`config.mk`:
```
export PLATFORM = asap7
export DESIGN_NAME = instr_sequencer
export DESIGN_NICKNAME = d
export VERILOG_FILES = /design/src/rtl/seq_pkg.sv /design/src/rtl/prog_mem.sv /design/src/rtl/instr_sequencer.sv
export SDC_FILE = /design/constraint.sdc
export NUM_CORES = 1
export LEC_CHECK = 0
export ABC_AREA = 1
export CORE_MARGIN = 2.5
export CORE_UTILIZATION = 24
export CORNER = BC
export CTS_CLUSTER_DIAMETER = 5
export DETAILED_ROUTE_END_ITERATION = 10
export DONT_BUFFER_PORTS = 1
export HOLD_SLACK_MARGIN = 3.0
export PLACE_DENSITY = 0.49
export SYNTH_ARGS = -nofsm -noshare
export SYNTH_HDL_FRONTEND = slang
export SYNTH_SLANG_ARGS = --single-unit
```
`constraint.sdc`:
```
# times in ps, capacitances in fF
create_clock -name clk -period 300 [get_ports clk]
set_clock_uncertainty 15 [all_clocks]
set_input_delay 30 -clock clk [delete_from_list [all_inputs] [get_ports clk]]
set_output_delay 30 -clock clk [all_outputs]
set_load 5 [all_outputs]
```
`src/rtl/seq_pkg.sv`:
```
// Shared definitions for the instruction sequencer: FSM encoding and the
// lab-CPU opcode fields (instr[15:11]) that benches use to build programs.
package seq_pkg;

  typedef enum logic [2:0] {
    S_IDLE    = 3'd0,
    S_ISSUE   = 3'd1,
    S_KICK    = 3'd2,
    S_WAIT_LO = 3'd3,
    S_WAIT_HI = 3'd4
  } state_e;

  localparam logic [4:0] OP_MOV_IMM = 5'b11010;
  localparam logic [4:0] OP_MOV_SH  = 5'b11000;
  localparam logic [4:0] OP_ADD     = 5'b10100;
  localparam logic [4:0] OP_CMP     = 5'b10101;
  localparam logic [4:0] OP_AND     = 5'b10110;
  localparam logic [4:0] OP_MVN     = 5'b10111;

  // States in which the watchdog runs and the CPU owns the handshake.
  function automatic logic is_wait(input state_e s);
    return (s == S_WAIT_LO) || (s == S_WAIT_HI);
  endfunction

endpackage

```
`src/rtl/prog_mem.sv`:
```
// Program store: DEPTH x 16, synchronous write, asynchronous read, no reset
// so a loaded program survives a sequencer reset.
module prog_mem #(
  parameter int DEPTH = 16,
  parameter int AW    = 4
) (
  input  logic          clk,
  input  logic          we_i,
  input  logic [AW-1:0] waddr_i,
  input  logic [15:0]   wdata_i,
  input  logic [AW-1:0] raddr_i,
  output logic [15:0]   rdata_o
);

  logic [15:0] mem_q [DEPTH];

  always_ff @(posedge clk) begin
    if (we_i) mem_q[waddr_i] <= wdata_i;
  end

  assign rdata_o = mem_q[raddr_i];

endmodule

```
`src/rtl/instr_sequencer.sv`:
```
// Feeds a stored program into the lab CPU one instruction at a time over the
// in/load/s/w handshake, with a per-instruction watchdog on w.
module instr_sequencer
  import seq_pkg::*;
#(
  parameter int DEPTH   = 16,
  parameter int AW      = 4,
  parameter int TIMEOUT = 64
) (
  input  logic          clk,
  input  logic          reset,
  input  logic          wr_en,
  input  logic [AW-1:0] wr_addr,
  input  logic [15:0]   wr_data,
  input  logic [AW:0]   prog_len,
  input  logic          start,
  input  logic          cpu_w,
  output logic [15:0]   cpu_in,
  output logic          cpu_load,
  output logic          cpu_s,
  output logic          busy,
  output logic          done,
  output logic          err,
  output logic [AW-1:0] pc
);

  localparam int             CW      = $clog2(TIMEOUT + 1);
  localparam logic [AW:0]    DEPTH_W = (AW+1)'(DEPTH);
  localparam logic [CW-1:0]  WD_LAST = CW'(TIMEOUT - 1);

  state_e        state_q, state_d;
  logic [AW-1:0] pc_q, pc_d;
  logic [AW:0]   len_q, len_d;
  logic [CW-1:0] wd_q, wd_d;
  logic          busy_q, busy_d;
  logic          done_q, done_d;
  logic          err_q, err_d;
  logic [15:0]   cin_q, cin_d;

  logic          idle_free;
  logic          mem_we;
  logic [15:0]   mem_rdata;
  logic [AW:0]   len_clamp;
  logic          last_instr;
  logic          wd_hit;

  // busy_q with state IDLE only happens for the one cycle of a zero-length run.
  assign idle_free  = (state_q == S_IDLE) && !busy_q;
  assign mem_we     = wr_en && idle_free;
  assign len_clamp  = (prog_len > DEPTH_W) ? DEPTH_W : prog_len;
  assign last_instr = ({1'b0, pc_q} == (len_q - 1'b1));
  assign wd_hit     = is_wait(state_q) && (wd_q == WD_LAST);

  prog_mem #(.DEPTH(DEPTH), .AW(AW)) u_mem (
    .clk     (clk),
    .we_i    (mem_we),
    .waddr_i (wr_addr),
    .wdata_i (wr_data),
    .raddr_i (pc_q),
    .rdata_o (mem_rdata)
  );

  always_ff @(posedge clk) begin
    if (reset) begin
      state_q <= S_IDLE;
      pc_q    <= '0;
      len_q   <= '0;
      wd_q    <= '0;
      busy_q  <= 1'b0;
      done_q  <= 1'b0;
      err_q   <= 1'b0;
      cin_q   <= '0;
    end else begin
      state_q <= state_d;
      pc_q    <= pc_d;
      len_q   <= len_d;
      wd_q    <= wd_d;
      busy_q  <= busy_d;
      done_q  <= done_d;
      err_q   <= err_d;
      cin_q   <= cin_d;
    end
  end

  // A w edge arriving on the watchdog's last cycle still counts as progress.
  always_comb begin
    state_d = state_q;
    case (state_q)
      S_IDLE:    if (idle_free && start && (len_clamp != '0)) state_d = S_ISSUE;
      S_ISSUE:   state_d = S_KICK;
      S_KICK:    state_d = S_WAIT_LO;
      S_WAIT_LO: begin
        if (!cpu_w)      state_d = S_WAIT_HI;
        else if (wd_hit) state_d = S_IDLE;
      end
      S_WAIT_HI: begin
        if (cpu_w)       state_d = last_instr ? S_IDLE : S_ISSUE;
        else if (wd_hit) state_d = S_IDLE;
      end
      default:   state_d = S_IDLE;
    endcase
  end

  always_comb begin
    pc_d   = pc_q;
    len_d  = len_q;
    wd_d   = wd_q;
    busy_d = busy_q;
    done_d = done_q;
    err_d  = err_q;
    cin_d  = cin_q;
    case (state_q)
      S_IDLE: begin
        if (busy_q) begin
          busy_d = 1'b0;
          done_d = 1'b1;
        end else if (start) begin
          len_d  = len_clamp;
          pc_d   = '0;
          busy_d = 1'b1;
          done_d = 1'b0;
          err_d  = 1'b0;
        end
      end
      S_ISSUE: cin_d = mem_rdata;
      S_KICK:  wd_d  = '0;
      S_WAIT_LO: begin
        wd_d = wd_q + 1'b1;
        if (cpu_w && wd_hit) begin
          err_d  = 1'b1;
          done_d = 1'b1;
          busy_d = 1'b0;
        end
      end
      S_WAIT_HI: begin
        wd_d = wd_q + 1'b1;
        if (cpu_w) begin
          if (last_instr) begin
            done_d = 1'b1;
            busy_d = 1'b0;
          end else begin
            pc_d = pc_q + 1'b1;
          end
        end else if (wd_hit) begin
          err_d  = 1'b1;
          done_d = 1'b1;
          busy_d = 1'b0;
        end
      end
      default: ;
    endcase
  end

  // cpu_in shows the fetched word during ISSUE, then holds it while the CPU runs.
  always_comb begin
    cpu_load = 1'b0;
    cpu_s    = 1'b0;
    cpu_in   = cin_q;
    case (state_q)
      S_ISSUE: begin
        cpu_load = 1'b1;
        cpu_in   = mem_rdata;
      end
      S_KICK:  cpu_s = 1'b1;
      default: ;
    endcase
  end

  assign busy = busy_q;
  assign done = done_q;
  assign err  = err_q;
  assign pc   = pc_q;

endmodule

```
# After elaboration in Yosys (flattened, before gate mapping)
# Memory sizes are Yosys's and may differ from the RTL's. A register that Yosys moved wholly into a read port is not among the register bits.
# Index checks and enable logic that the tools add are counted.
[totals]
n_memories = 1
elab_cells = 87
ram_bits = 256
inputBits = 30
out_inout_bits = 25
reg_bits = 38
[mem_list]
columns = ["name", "words", "width", "read_ports", "rd_ports_with_merged_regs", "write_ports", "line_no", "text"]
rows = [
  ["u_mem.mem_q", 16, 16, 1, 1, 1, "prog_mem.sv:15", "logic [15:0] mem_q [DEPTH];"],
]
[op_classes]
reduce_logical = 19
n_mux = 37
magnitude_cmp = 1
add_sub_neg = 3
n_eq_ne = 17
bitwise_logic = 1
[ops]
columns = ["operator", "count"]
rows = [
  ["two-way mux 4 bit", 6],
  ["two-way mux 1 bit", 19],
  ["two-way mux 16 bit", 1],
  ["case mux 3 bit (5 select lines)", 1],
  ["case mux 7 bit (2 select lines)", 1],
  ["two-way mux 3 bit", 4],
  ["!= test 2 bit, second input constant", 6],
  ["AND reduction 5 bit", 2],
  ["!= test 3 bit, second input constant", 3],
  ["case mux 1 bit (3 select lines)", 3],
  ["case mux 4 bit (2 select lines)", 1],
  ["adder 7 x 1 -> 7 bit, second input constant", 1],
  ["equality test 7 x 6 -> 1 bit, second input constant", 1],
  ["equality test 3 x 2 -> 1 bit, second input constant", 2],
  ["logical AND 1 bit", 6],
  ["AND reduction 6 bit", 1],
  ["equality test 4 x 5 -> 1 bit", 1],
  ["greater-than comparator 5 bit, second input constant", 1],
  ["two-way mux 5 bit", 1],
  ["nonzero test 5 bit", 1],
  ["subtractor 5 x 1 -> 5 bit, second input constant", 1],
  ["adder 4 x 1 -> 4 bit, second input constant", 1],
  ["!= test 2 x 1 -> 1 bit, second input constant", 2],
  ["AND reduction 4 bit", 1],
  ["10 further kinds", 11],
]

# Logic depth before layout (Yosys ltp)
# Gate-level depths: netlist of the first run.
[depth]
depth_word = 7
ltp_mapped = 10
ltp_nobuf = 9

# By module
# From an unflattened synthesis of the first run, not the netlist that was laid out.
[unflattened]
hier_cells = 1677
area_unflattened_um2 = 219.225
[modules_own_cells]
columns = ["mod", "seq_area_each_um2", "cells_per_inst", "area_each_um2", "instances"]
rows = [
  ["prog_mem", 74.650, 1429, 186.522, 1],
  ["instr_sequencer", 11.081, 248, 32.703, 1],
]

# Worst setup path after synthesis of the first run
# Ideal clock, no wire load.
[synth_timing]
path_kind = "register -> output"
from = "reg with a tool-made name"
to = "out cpu_in[9]"
required_ps = 255.0
stages_incl_launch_ff = 11
t_arrival_ps = 183.0
path_slack_ps = 72.0
path_cell_list = "DFFHQNx1 BUFx3 INVx2 BUFx3 BUFx2 AO21x1 OAI22x1 NAND2x1 AOI21x1 OAI21x1 NAND2x1"
[synth_lines]
columns = ["item", "line_no", "text"]
rows = [
  ["end: declaration", "instr_sequencer.sv:18", "output logic [15:0] cpu_in,"],
]

==> summary.txt, run 1 <==
Run status
  – Status: finished with violations
  – Failing checks: negative setup slack

Floorplan
  – Core area: approximately 900 um2
  – Initial cell density of the core: 0.243
  – Die width: around 35 um
  – DIE HEIGHT: roughly 35 um
  – Die Footprint: around 1200 um2
  – Rows: 109
  – IO Pins: 55

Route
  – Vias after detailed routing: 14,973
  – Post-DR wirelength/cell: around 2.5 um
  – # DRC: 0
  – Antenna-violating nets left: 0
  – Starting DRC count in detailed routing: 233
  – 1st-pass router iterations: 4
  – DR vias/cell: 6.97
  – Final wirelength: 5.44 mm

Worst hold path
  – Worst Hold Launch: wr_data[10]
  – Cells on Worst Hold Path: 5
  – Worst Hold Class: input pin to flop
  – Worst-case hold path end point: u_mem.mem_q[6][10]

Power
  – Max IR drop VDD: 0.00739 V
  – Cell Pwr Density: 28,900 nW/um2
  – Pleak: 0.168 uW
  – Tot Pwr: 7340 uW

Synth
  – Syn Area/Cell: 0.127 um2
  – Sequential area share after synthesis: 0.409
  – #FFs+latches synth: 298
  – Synth Flop Type: DFFHQNx1
  – Synth warn: 1
  – Area contributors post-synth: DFFHQNx1 41%, NAND2x1 11%, AO21x1 11%, OA21x2 10%, NOR2x1 4.5%
  – Most frequent cell after synthesis: DFFHQNx1
  – Asr flop ratio synth: 0
  – Synth Instances: 1,665
  – Post-Syn Area: 212 um2
  – Top cells by count, synth: 298 x DFFHQNx1, 273 x NAND2x1, 263 x AO21x1
  – Syn Nets: roughly 1,700
  – Synth area leader: DFFHQNx1
  – Yosys top cell area share: 0.409
  – Unique cell type count in the Yosys netlist: 31

Global routing
  – Vias in the first global route: 13,305
  – M3 Resource Use GR: 0.0970
  – Gr busiest metal: M2
  – Remaining Overflow, GRT: 0
  – First-pass GRT wire length: 7.92 mm
  – Pin count of the biggest net entering global routing: 44
  – M4 Use GR: 0.0130
  – M2 GRT Util: 0.136
  – All-layer global routing usage: 0.0525

Critical path
  – Critical path required time: 255 ps
  – Crit-path cells: BUFx6f, AO21x1, AO21x1, NAND2x1, NAND2x1, AOI21x1, OAI21x1, NAND2x1, BUFx3
  – Setup crit end kind: primary output
  – R2R Path End: u_mem.mem_q[11][15]
  – Delay-heaviest family, CP: compound AO/OA/AOI/OAI gates
  – Critical Path AT: 298 ps
  – Max incr delay on CP: 62 ps
  – Reg-to-Reg Start: state_q[1]
  – CP max-delay cell: DFFHQNx3
  – R2R depth: 10
  – Crit path max fanout: 33
  – Worst path bufs/invs: 2
  – Critical path startpoint category: flop
  – Crit path kind: flop to primary output
  – CP dominant cell by count: NAND2x1
  – R2r setup slk: 37 ps

CTS
  – Clk Latency, worst-skew pair: 77 ps
  – CTS Buf Count: 47
  – Root Driver: BUFx8
  – Worst-path clk slew: 10 ps
  – Clock buffer depth: 3
  – Htree depth: 2
  – TritonCTS clock tree: done
  – Clock sink total: 298

Placement
  – HPWL Detailed: 3.53 mm
  – GPL Wtd Cong: 0.549
  – DP Area: 215 um2
  – PortBufs: 0

Finish
  – P&R area growth vs syn: 19.6%
  – Nets: about 1,900
  – # diodes: 0
  – Share of cells above drive strength 1: 0.339
  – Post-route cell area: 254 um2

Timing
  – Final Max Tran Viols: 0
  – RSZ-0062 raised after global routing: true
  – Final hold violation count: 0
  – Tmin final: about 340 ps
  – Worst setup margin: -43.3 ps
  – Max_slew headroom: 0.591
  – Final setup viols: 16
  – Worst-margin pin slew: roughly 130 ps
  – Fmax: 2910 MHz
  – Crit share post-route: 1.14

Flow run
  – Max Cap Viol: 0
layout make-up:
type | count | area [um2]
Clock buffer | 69 | 19.9
Clock inverter | 18 | 3.24
Fill cell | 3841 | 620
Inverter | 134 | 5.96
Multi-Input combinational cell | 1104 | 107
Sequential cell | 298 | 86.9
Tap cell | 273 | 7.96
Timing Repair Buffer | 253 | 22.5
where the power goes:
part	internal, uW	switching, uW	total [uW]	leakage [uW]
registers	2350	281	2640	0.0439
clock network	1930	878	2810	0.0216
logic	1050	847	1900	0.102
total	5330	2010	7340	0.168
state kept, by name, summed over array words and instances (netlist names), named ones only:
| signal | count |
|---|---|
| busy | 1 |
| state_q | 3 |
| wd_q | 7 |
| len_q | 5 |
| done | 1 |
| pc | 4 |
| err | 1 |
| cin_q | 16 |
| u_mem.mem_q | 256 |
cell families after synthesis:
group           synth area share
compound gates             0.302
xor+xnor                 0.00302
buf+inv                   0.0848
flops                      0.409
simple gates               0.201
worst max path at each step:
stage | start | to | cells past startpoint
after floorplan | flop | cpu_in[9] | 10
after global placement | flop | cpu_in[15] | 9
after detailed placement | flop | cpu_in[15] | 9
after CTS | flop | cpu_in[14] | 9
after global routing | flop | cpu_in[12] | 9
final | flop | cpu_in[12] | 9
placed cells by master (no fill, tap or decap), types with 15 or more instances in the layout:
| cell type | netlist | layout |
|---|---|---|
| NAND2x1 | 273 | 273 |
| OAI21x1 | 51 | 51 |
| OAI22x1 | 17 | 17 |
| BUFx6f | 26 | 22 |
| AOI21x1 | 61 | 61 |
| INVx1 | 131 | 130 |
| OA211x2 | 22 | 22 |
| BUFx3 | 23 | 51 |
| BUFx2 | 76 | 169 |
| BUFx16f | 0 | 44 |
| AND2x2 | 24 | 24 |
| OA21x2 | 209 | 209 |
| DFFHQNx1 | 298 | 297 |
| NOR2x1 | 110 | 110 |
| NAND2x2 | 15 | 15 |
| AO21x1 | 263 | 263 |
worst register-to-register path, stage by stage (launching register included):
cell and delay [ps]:
DFFHQNx1 39, AND3x1 23, AND3x4 25, AND3x2 26, BUFx2 24, NAND2x2 14
BUFx2 28, NAND2x1 15, BUFx2 14, OA21x2 15, BUFx2 13
per-stage QoR:
stage / TNS (ps) / hold slack [ps] / cells / util / worst slack (ps)
2_1_floorplan: 0 / 19.1 / 1665 / - / 72.0
3_3_place_gp: 0 / 15.8 / 1877 / 0.246 / 25.7
3_5_place_dp: 0 / 15.7 / 1877 / 0.246 / 27.0
4_1_cts: -704 / 3.46 / 2140 / 0.289 / -46.7
5_1_grt: -869 / 5.40 / 2149 / 0.290 / -57.7
6_report: -642 / 8.48 / 2149 / 0.290 / -43.3
per-layer routing:
layer	wire length (um)	vias to the layer above
M6	0	0
M4	380	90
M2	2530	8454
M1	-	5845
M5	116	0
M3	2410	584
M7	0	-
repair_timing:
item / CTS / global route
cloned: 0 / 4
hold buffers: 168 / 0
setup buffers: 8 / 5
gates resized for setup: 28 / 10
hold endpoints to repair: 298 / 0
pin swaps: 12 / 18
setup endpoints to repair: 16 / 16
(Power assumes the default switching activity.)
==> run 2, diff against run 1 <==
--- a/config.mk
+++ b/config.mk
@@ -14,6 +14,7 @@
 export DONT_BUFFER_PORTS = 1
 export HOLD_SLACK_MARGIN = 3.0
 export PLACE_DENSITY = 0.49
+export SLEW_MARGIN = 25
 export SYNTH_ARGS = -nofsm -noshare
 export SYNTH_HDL_FRONTEND = slang
 export SYNTH_SLANG_ARGS = --single-unit
==> constraint.sdc (replaced) <==
# times in ps, capacitances in fF
create_clock -name clk -period 336 [get_ports clk]
set_clock_uncertainty 15 [all_clocks]
set_input_delay 33.6 -clock clk [delete_from_list [all_inputs] [get_ports clk]]
set_output_delay 33.6 -clock clk [all_outputs]
set_load 5 [all_outputs]
==> summary.txt, run 2 (synthesis results as in run 1) <==
Run status
  – Status: finished with violations
  – Failing checks: negative setup slack

Global routing
  – Vias in the first global route: roughly 14,000
  – M4 Use GR: 0.0146
  – Gr busiest metal: M2
  – All-layer global routing usage: 0.0552
  – First-pass GRT wire length: between 8 and 9 mm
  – M3 Resource Use GR: 0.107
  – M2 GRT Util: 0.136
  – Remaining Overflow, GRT: 0
  – Pin count of the biggest net entering global routing: 65

Finish
  – P&R area growth vs syn: 19.2%
  – Fill count: just under 4,000
  – Post-route cell area: 253 um2
  – Largest register by flop count: u_mem.mem_q
  – Fin util: 0.289
  – Nets: 1,862
  – # diodes: 0
  – Max reg flops: 256
  – Fin cells: 2,144
  – Most frequent cells in the layout: 297 x DFFHQNx1, 273 x NAND2x1, 262 x AO21x1
  – Share of cells above drive strength 1: 0.338
  – Most common cell after layout, fill and taps aside: DFFHQNx1
  – Leading registers by flop count: u_mem.mem_q x256, cin_q x16, wd_q x7

CTS
  – CTS Buf Count: 49
  – Worst-path clk slew: 8 ps
  – Htree depth: 2
  – Clk Latency, worst-skew pair: 79 ps
  – Root Driver: BUFx8
  – TritonCTS clock tree: done
  – Clock sink total: between 200 and 300
  – Clock buffer depth: 3

Timing
  – Max_slew headroom: 0.530
  – Final setup viols: 16
  – Worst-margin pin slew: 150 ps
  – Tmin final: roughly 360 ps
  – RSZ-0062 raised after global routing: true
  – Fmax: between 2000 and 3000 MHz
  – Worst setup margin: -27.0 ps
  – Final Max Tran Viols: 0
  – Crit share post-route: 1.08
  – Final hold violation count: 0
  – Final hold slack: 7.54 ps

Route
  – Post-DR wirelength/cell: about 2.7 um
  – 1st-pass router iterations: 4
  – Vias after detailed routing: 15,144
  – Final wirelength: 5.69 mm
  – Starting DRC count in detailed routing: 157
  – DR vias/cell: 7.06
  – # DRC: 0
  – Antenna-violating nets left: 0

Floorplan
  – Core area: between 800 and 900 um2
  – IO Pins: 55
  – Die Footprint: between 1000 and 1500 um2
  – Initial cell density of the core: 0.243
  – Rows: about 110
  – DIE HEIGHT: 34.7 um
  – Die width: between 30 and 40 um

Critical path
  – Delay-heaviest family, CP: compound AO/OA/AOI/OAI gates
  – Critical path required time: 287 ps
  – Max incr delay on CP: 47 ps
  – Critical path startpoint category: flop
  – CP max-delay cell: DFFHQNx1
  – Worst path bufs/invs: 2
  – Crit path kind: flop to primary output
  – Crit-path cells: BUFx10, AO21x1, AO21x1, NAND2x1, NAND2x1, AOI21x1, OAI21x1, NAND2x1, BUFx3
  – Crit path max fanout: between 60 and 70
  – CP dominant cell by count: NAND2x1
  – Setup crit end kind: primary output
  – Critical Path AT: approximately 310 ps

Power
  – Cell Pwr Density: 25,900 nW/um2
  – Max IR drop VDD: between 0.007 and 0.008 V
  – Pleak: 0.168 uW

Placement
  – PortBufs: 0
  – DP Area: 213 um2
  – GPL Wtd Cong: about 0.54
  – Placed cell count: 1,850
  – HPWL Detailed: 3.25 mm

Flow run
  – Max Cap Viol: 0

Worst hold path
  – Worst Hold Class: input pin to flop
[run 2: worst paths after layout]
kind	startpoint	end	slack (ps)	cells after the start
hold reg to reg	err	err	22	1
hold / removal	wr_addr[3]	u_mem.mem_q[11][13]	8	4
setup / recovery	flop	cpu_in[15]	-27	9
setup reg to reg	state_q[2]	u_mem.mem_q[14][11]	39	6
[run 2: layout make-up]
class / instances / area [um2] / area share
Multi-Input combinational cell: 1104 / 107 / 0.424
Sequential cell: 298 / 86.9 / 0.344
Timing Repair Buffer: 245 / 22.8 / 0.0901
Clock buffer: 77 / 20.2 / 0.0797
Tap cell: 273 / 7.96 / 0.0315
Inverter: 134 / 5.99 / 0.0237
Clock inverter: 13 / 1.79 / 0.00709
[run 2: per-layer routing]
metal | vias up | part of all wire | wire, um
M1 | 5834 | - | -
M2 | 8530 | 0.44 | 2530
M3 | 675 | 0.46 | 2630
M4 | 105 | 0.075 | 428
M5 | 0 | 0.018 | 105
M6 | 0 | 0 | 0
M7 | - | 0 | 0
[run 2: per-stage QoR]
| stage | setup TNS, ps | setup WS (ps) | total power [uW] |
|---|---|---|---|
| after global routing | -437 | -37.2 | 6730 |
| after global placement | 0 | 43.4 | 3900 |
| after floorplan | 0 | 104 | 3770 |
| after CTS | -354 | -26.5 | 6550 |
| after detailed placement | 0 | 47.1 | 3910 |
| final | -258 | -27.0 | 6550 |
[run 2: report_power, final]
part | internal [uW] | switching [uW]
sequential | 2100 | 246
clock | 1710 | 759
combinational | 962 | 769
total | 4780 | 1770
[run 2: worst register-to-register path: stages (launching register included)]
cell and delay, ps:
DFFHQNx1 50, AND3x1 28, AND3x4 25, AND3x1 51, NAND2x2 57, NAND2x1 36, OA21x2 18
[run 2: what timing repair did]
| action | CTS | global route |
|---|---|---|
| hold buffers | 158 | 0 |
| endpoints found under the setup margin | 16 | 16 |
| hold endpoints to repair | 298 | 0 |
| pin swaps | 38 | 32 |
| gates cloned | 9 | 3 |
| resized for setup | 44 | 10 |
| setup buffers | 19 | 18 |
==> run 3, diff against run 2 <==
--- a/config.mk
+++ b/config.mk
@@ -5,7 +5,6 @@
 export SDC_FILE = /design/constraint.sdc
 export NUM_CORES = 1
 export LEC_CHECK = 0
-export ABC_AREA = 1
 export CORE_MARGIN = 2.5
 export CORE_UTILIZATION = 24
 export CORNER = BC
==> summary.txt, run 3 <==
Floorplan
  – Initial cell density of the core: 0.243
  – DIE HEIGHT: 34.4 um
  – Die Footprint: 1190 um2
  – Core area: about 860 um2
  – IO Pins: 55
  – Rows: 108
  – Die width: 34.4 um

Critical path
  – Critical path required time: 287 ps
  – Delay-heaviest family, CP: compound AO/OA/AOI/OAI gates
  – Critical path startpoint category: flop
  – Crit path max fanout: 7
  – Crit path kind: flop to primary output
  – Crit-path cells: BUFx12f, BUFx12f, BUFx16f, OA211x2, OR3x1, AO21x1, OA211x2
  – Critical Path AT: 292 ps
  – Max incr delay on CP: 56 ps
  – Setup crit end kind: primary output
  – Worst path bufs/invs: 3
  – CP max-delay cell: DFFHQNx3

CTS
  – Clk Latency, worst-skew pair: 76 ps
  – Clock buffer depth: 3
  – Root Driver: BUFx8
  – TritonCTS clock tree: done
  – CTS Buf Count: 48
  – Htree depth: 2
  – Clock sink total: 298
  – Worst-path clk slew: around 8.8 ps

Route
  – Final wirelength: approximately 5.5 mm
  – 1st-pass router iterations: 4
  – # DRC: 0
  – DR vias/cell: between 7 and 8
  – Post-DR wirelength/cell: roughly 2.7 um
  – Starting DRC count in detailed routing: 239
  – Antenna-violating nets left: 0
  – Vias after detailed routing: 14,925

Synth
  – Synth Flop Type: DFFHQNx1
  – Unique cell type count in the Yosys netlist: 33
  – Syn Area/Cell: 0.125 um2
  – Synth Instances: approximately 1,700
  – #FFs+latches synth: 298
  – Asr flop ratio synth: 0
  – Synth area leader: DFFHQNx1
  – Synth warn: 1
  – Yosys top cell area share: 0.418
  – Post-Syn Area: roughly 210 um2
  – Top cells by count, synth: 298 x DFFHQNx1, 274 x NOR2x1, 245 x AO21x1
  – Syn Nets: ~1,700
  – Most frequent cell after synthesis: DFFHQNx1
  – Area contributors post-synth: DFFHQNx1 42%, NOR2x1 12%, AO21x1 10%, OA211x2 8.4%, NAND2x1 5.8%
  – Sequential area share after synthesis: 0.418

Timing
  – Worst setup margin: -4.16 ps
  – Final setup viols: 4
  – Final hold violation count: 0
  – RSZ-0062 raised after global routing: true
  – Tmin final: 340 ps
  – Fmax: between 2000 and 3000 MHz
  – Crit share post-route: 1.01
  – Max_slew headroom: 0.611
  – Final hold slack: 5.42 ps
  – Worst-margin pin slew: around 120 ps
  – Final Max Tran Viols: 0

Finish
  – Max reg flops: 256
  – Largest register by flop count: u_mem.mem_q
  – # diodes: 0
  – Leading registers by flop count: u_mem.mem_q x256, cin_q x16, wd_q x7
  – Nets: ~1,800
  – Fill count: roughly 3,700
  – Share of cells above drive strength 1: 0.300
  – Most frequent cells in the layout: 296 x DFFHQNx1, 274 x NOR2x1, 245 x AO21x1
  – P&R area growth vs syn: 17.6%
  – Most common cell after layout, fill and taps aside: DFFHQNx1

Placement
  – HPWL Detailed: 2.91 mm
  – GPL Wtd Cong: 0.525
  – Dpl ws: ~65 ps
  – PortBufs: 0

Global routing
  – Remaining Overflow, GRT: 0
  – First-pass GRT wire length: just under 8 mm
  – Vias in the first global route: 12,975
  – All-layer global routing usage: 0.0531
  – Pin count of the biggest net entering global routing: 65

Power
  – Cell Pwr Density: 28,100 nW/um2
  – Pleak: 0.161 uW
  – Tot Pwr: ~7000 uW
  – Max IR drop VDD: 0.00642 V

Flow run
  – Max Cap Viol: 0

Run status
  – Failing checks: negative setup slack
  – Status: finished with violations

Worst hold path
  – Worst Hold Class: input pin to flop
run 3: path summary, 6_finish.rpt:
kind	startpoint	slack [ps]	depth (start not counted)	to
setup / recovery	flop	-4	7	cpu_in[12]
hold / removal	wr_data[6]	5	4	u_mem.mem_q[0][6]
setup reg to reg	state_q[2]	45	7	u_mem.mem_q[0][11]
hold reg to reg	err	31	2	err
run 3: metal layers:
| metal | global-route usage | vias to the layer above | share of wire | routed length [um] |
|---|---|---|---|---|
| M7 | 0 | - | 0 | 0 |
| M5 | 0.00843 | 6 | 0.019 | 106 |
| M3 | 0.103 | 696 | 0.46 | 2540 |
| M4 | 0.0188 | 123 | 0.085 | 469 |
| M2 | 0.127 | 8371 | 0.43 | 2390 |
| M6 | 0 | 0 | 0 | 0 |
| M1 | - | 5729 | - | - |
run 3: final cells by class:
| cell class | instances | area, um2 | area share |
|---|---|---|---|
| multi-input combinational | 1068 | 102 | 0.417 |
| sequential | 298 | 86.9 | 0.355 |
| clock buffer | 72 | 20.8 | 0.0852 |
| timing repair buffer | 172 | 16.7 | 0.0684 |
| tap | 271 | 7.90 | 0.0323 |
| inverter | 167 | 7.33 | 0.0300 |
| clock inverter | 18 | 2.84 | 0.0116 |
run 3: where the power goes:
part | switching (uW) | total (uW) | leakage, uW | internal [uW]
sequential | 384 | 2610 | 0.0452 | 2220
combinational | 656 | 1690 | 0.0939 | 1040
clock | 783 | 2580 | 0.0223 | 1800
run 3: worst register-to-register path, delay by kind of cell, from the launching register on:
family / cells / stage delay, ps
compound gates: 1 / 23
buf+inv: 3 / 86
flops: 1 / 46
simple gates: 3 / 110
run 3: cells by family after synthesis:
group                  count (synthesis)  synth area share
AND/OR/NAND/NOR                      573             0.251
AO/OA/AOI/OAI                        488             0.234
flip-flops                           298             0.418
buffers and inverters                296            0.0919
XOR/XNOR                               7           0.00540
run 3: timing repair:
| action | in CTS | in global routing |
|---|---|---|
| cloned | 10 | 4 |
| hold endpoints to repair | 281 | 1 |
| pin swaps | 21 | 44 |
| setup buffers | 4 | 1 |
| resized for setup | 26 | 18 |
| endpoints found under the setup margin | 16 | 16 |
| hold buffers | 140 | 1 |
run 3: metrics by stage:
step	cells	util	cell area [um2]	setup TNS (ps)
finish	2066	0.286	245	-10.4
global route	2066	0.286	245	-135
CTS	2060	0.284	243	-14.5
detailed placement	1816	0.240	206	0
global placement	1816	0.240	206	0
floorplan	1662	-	208	0
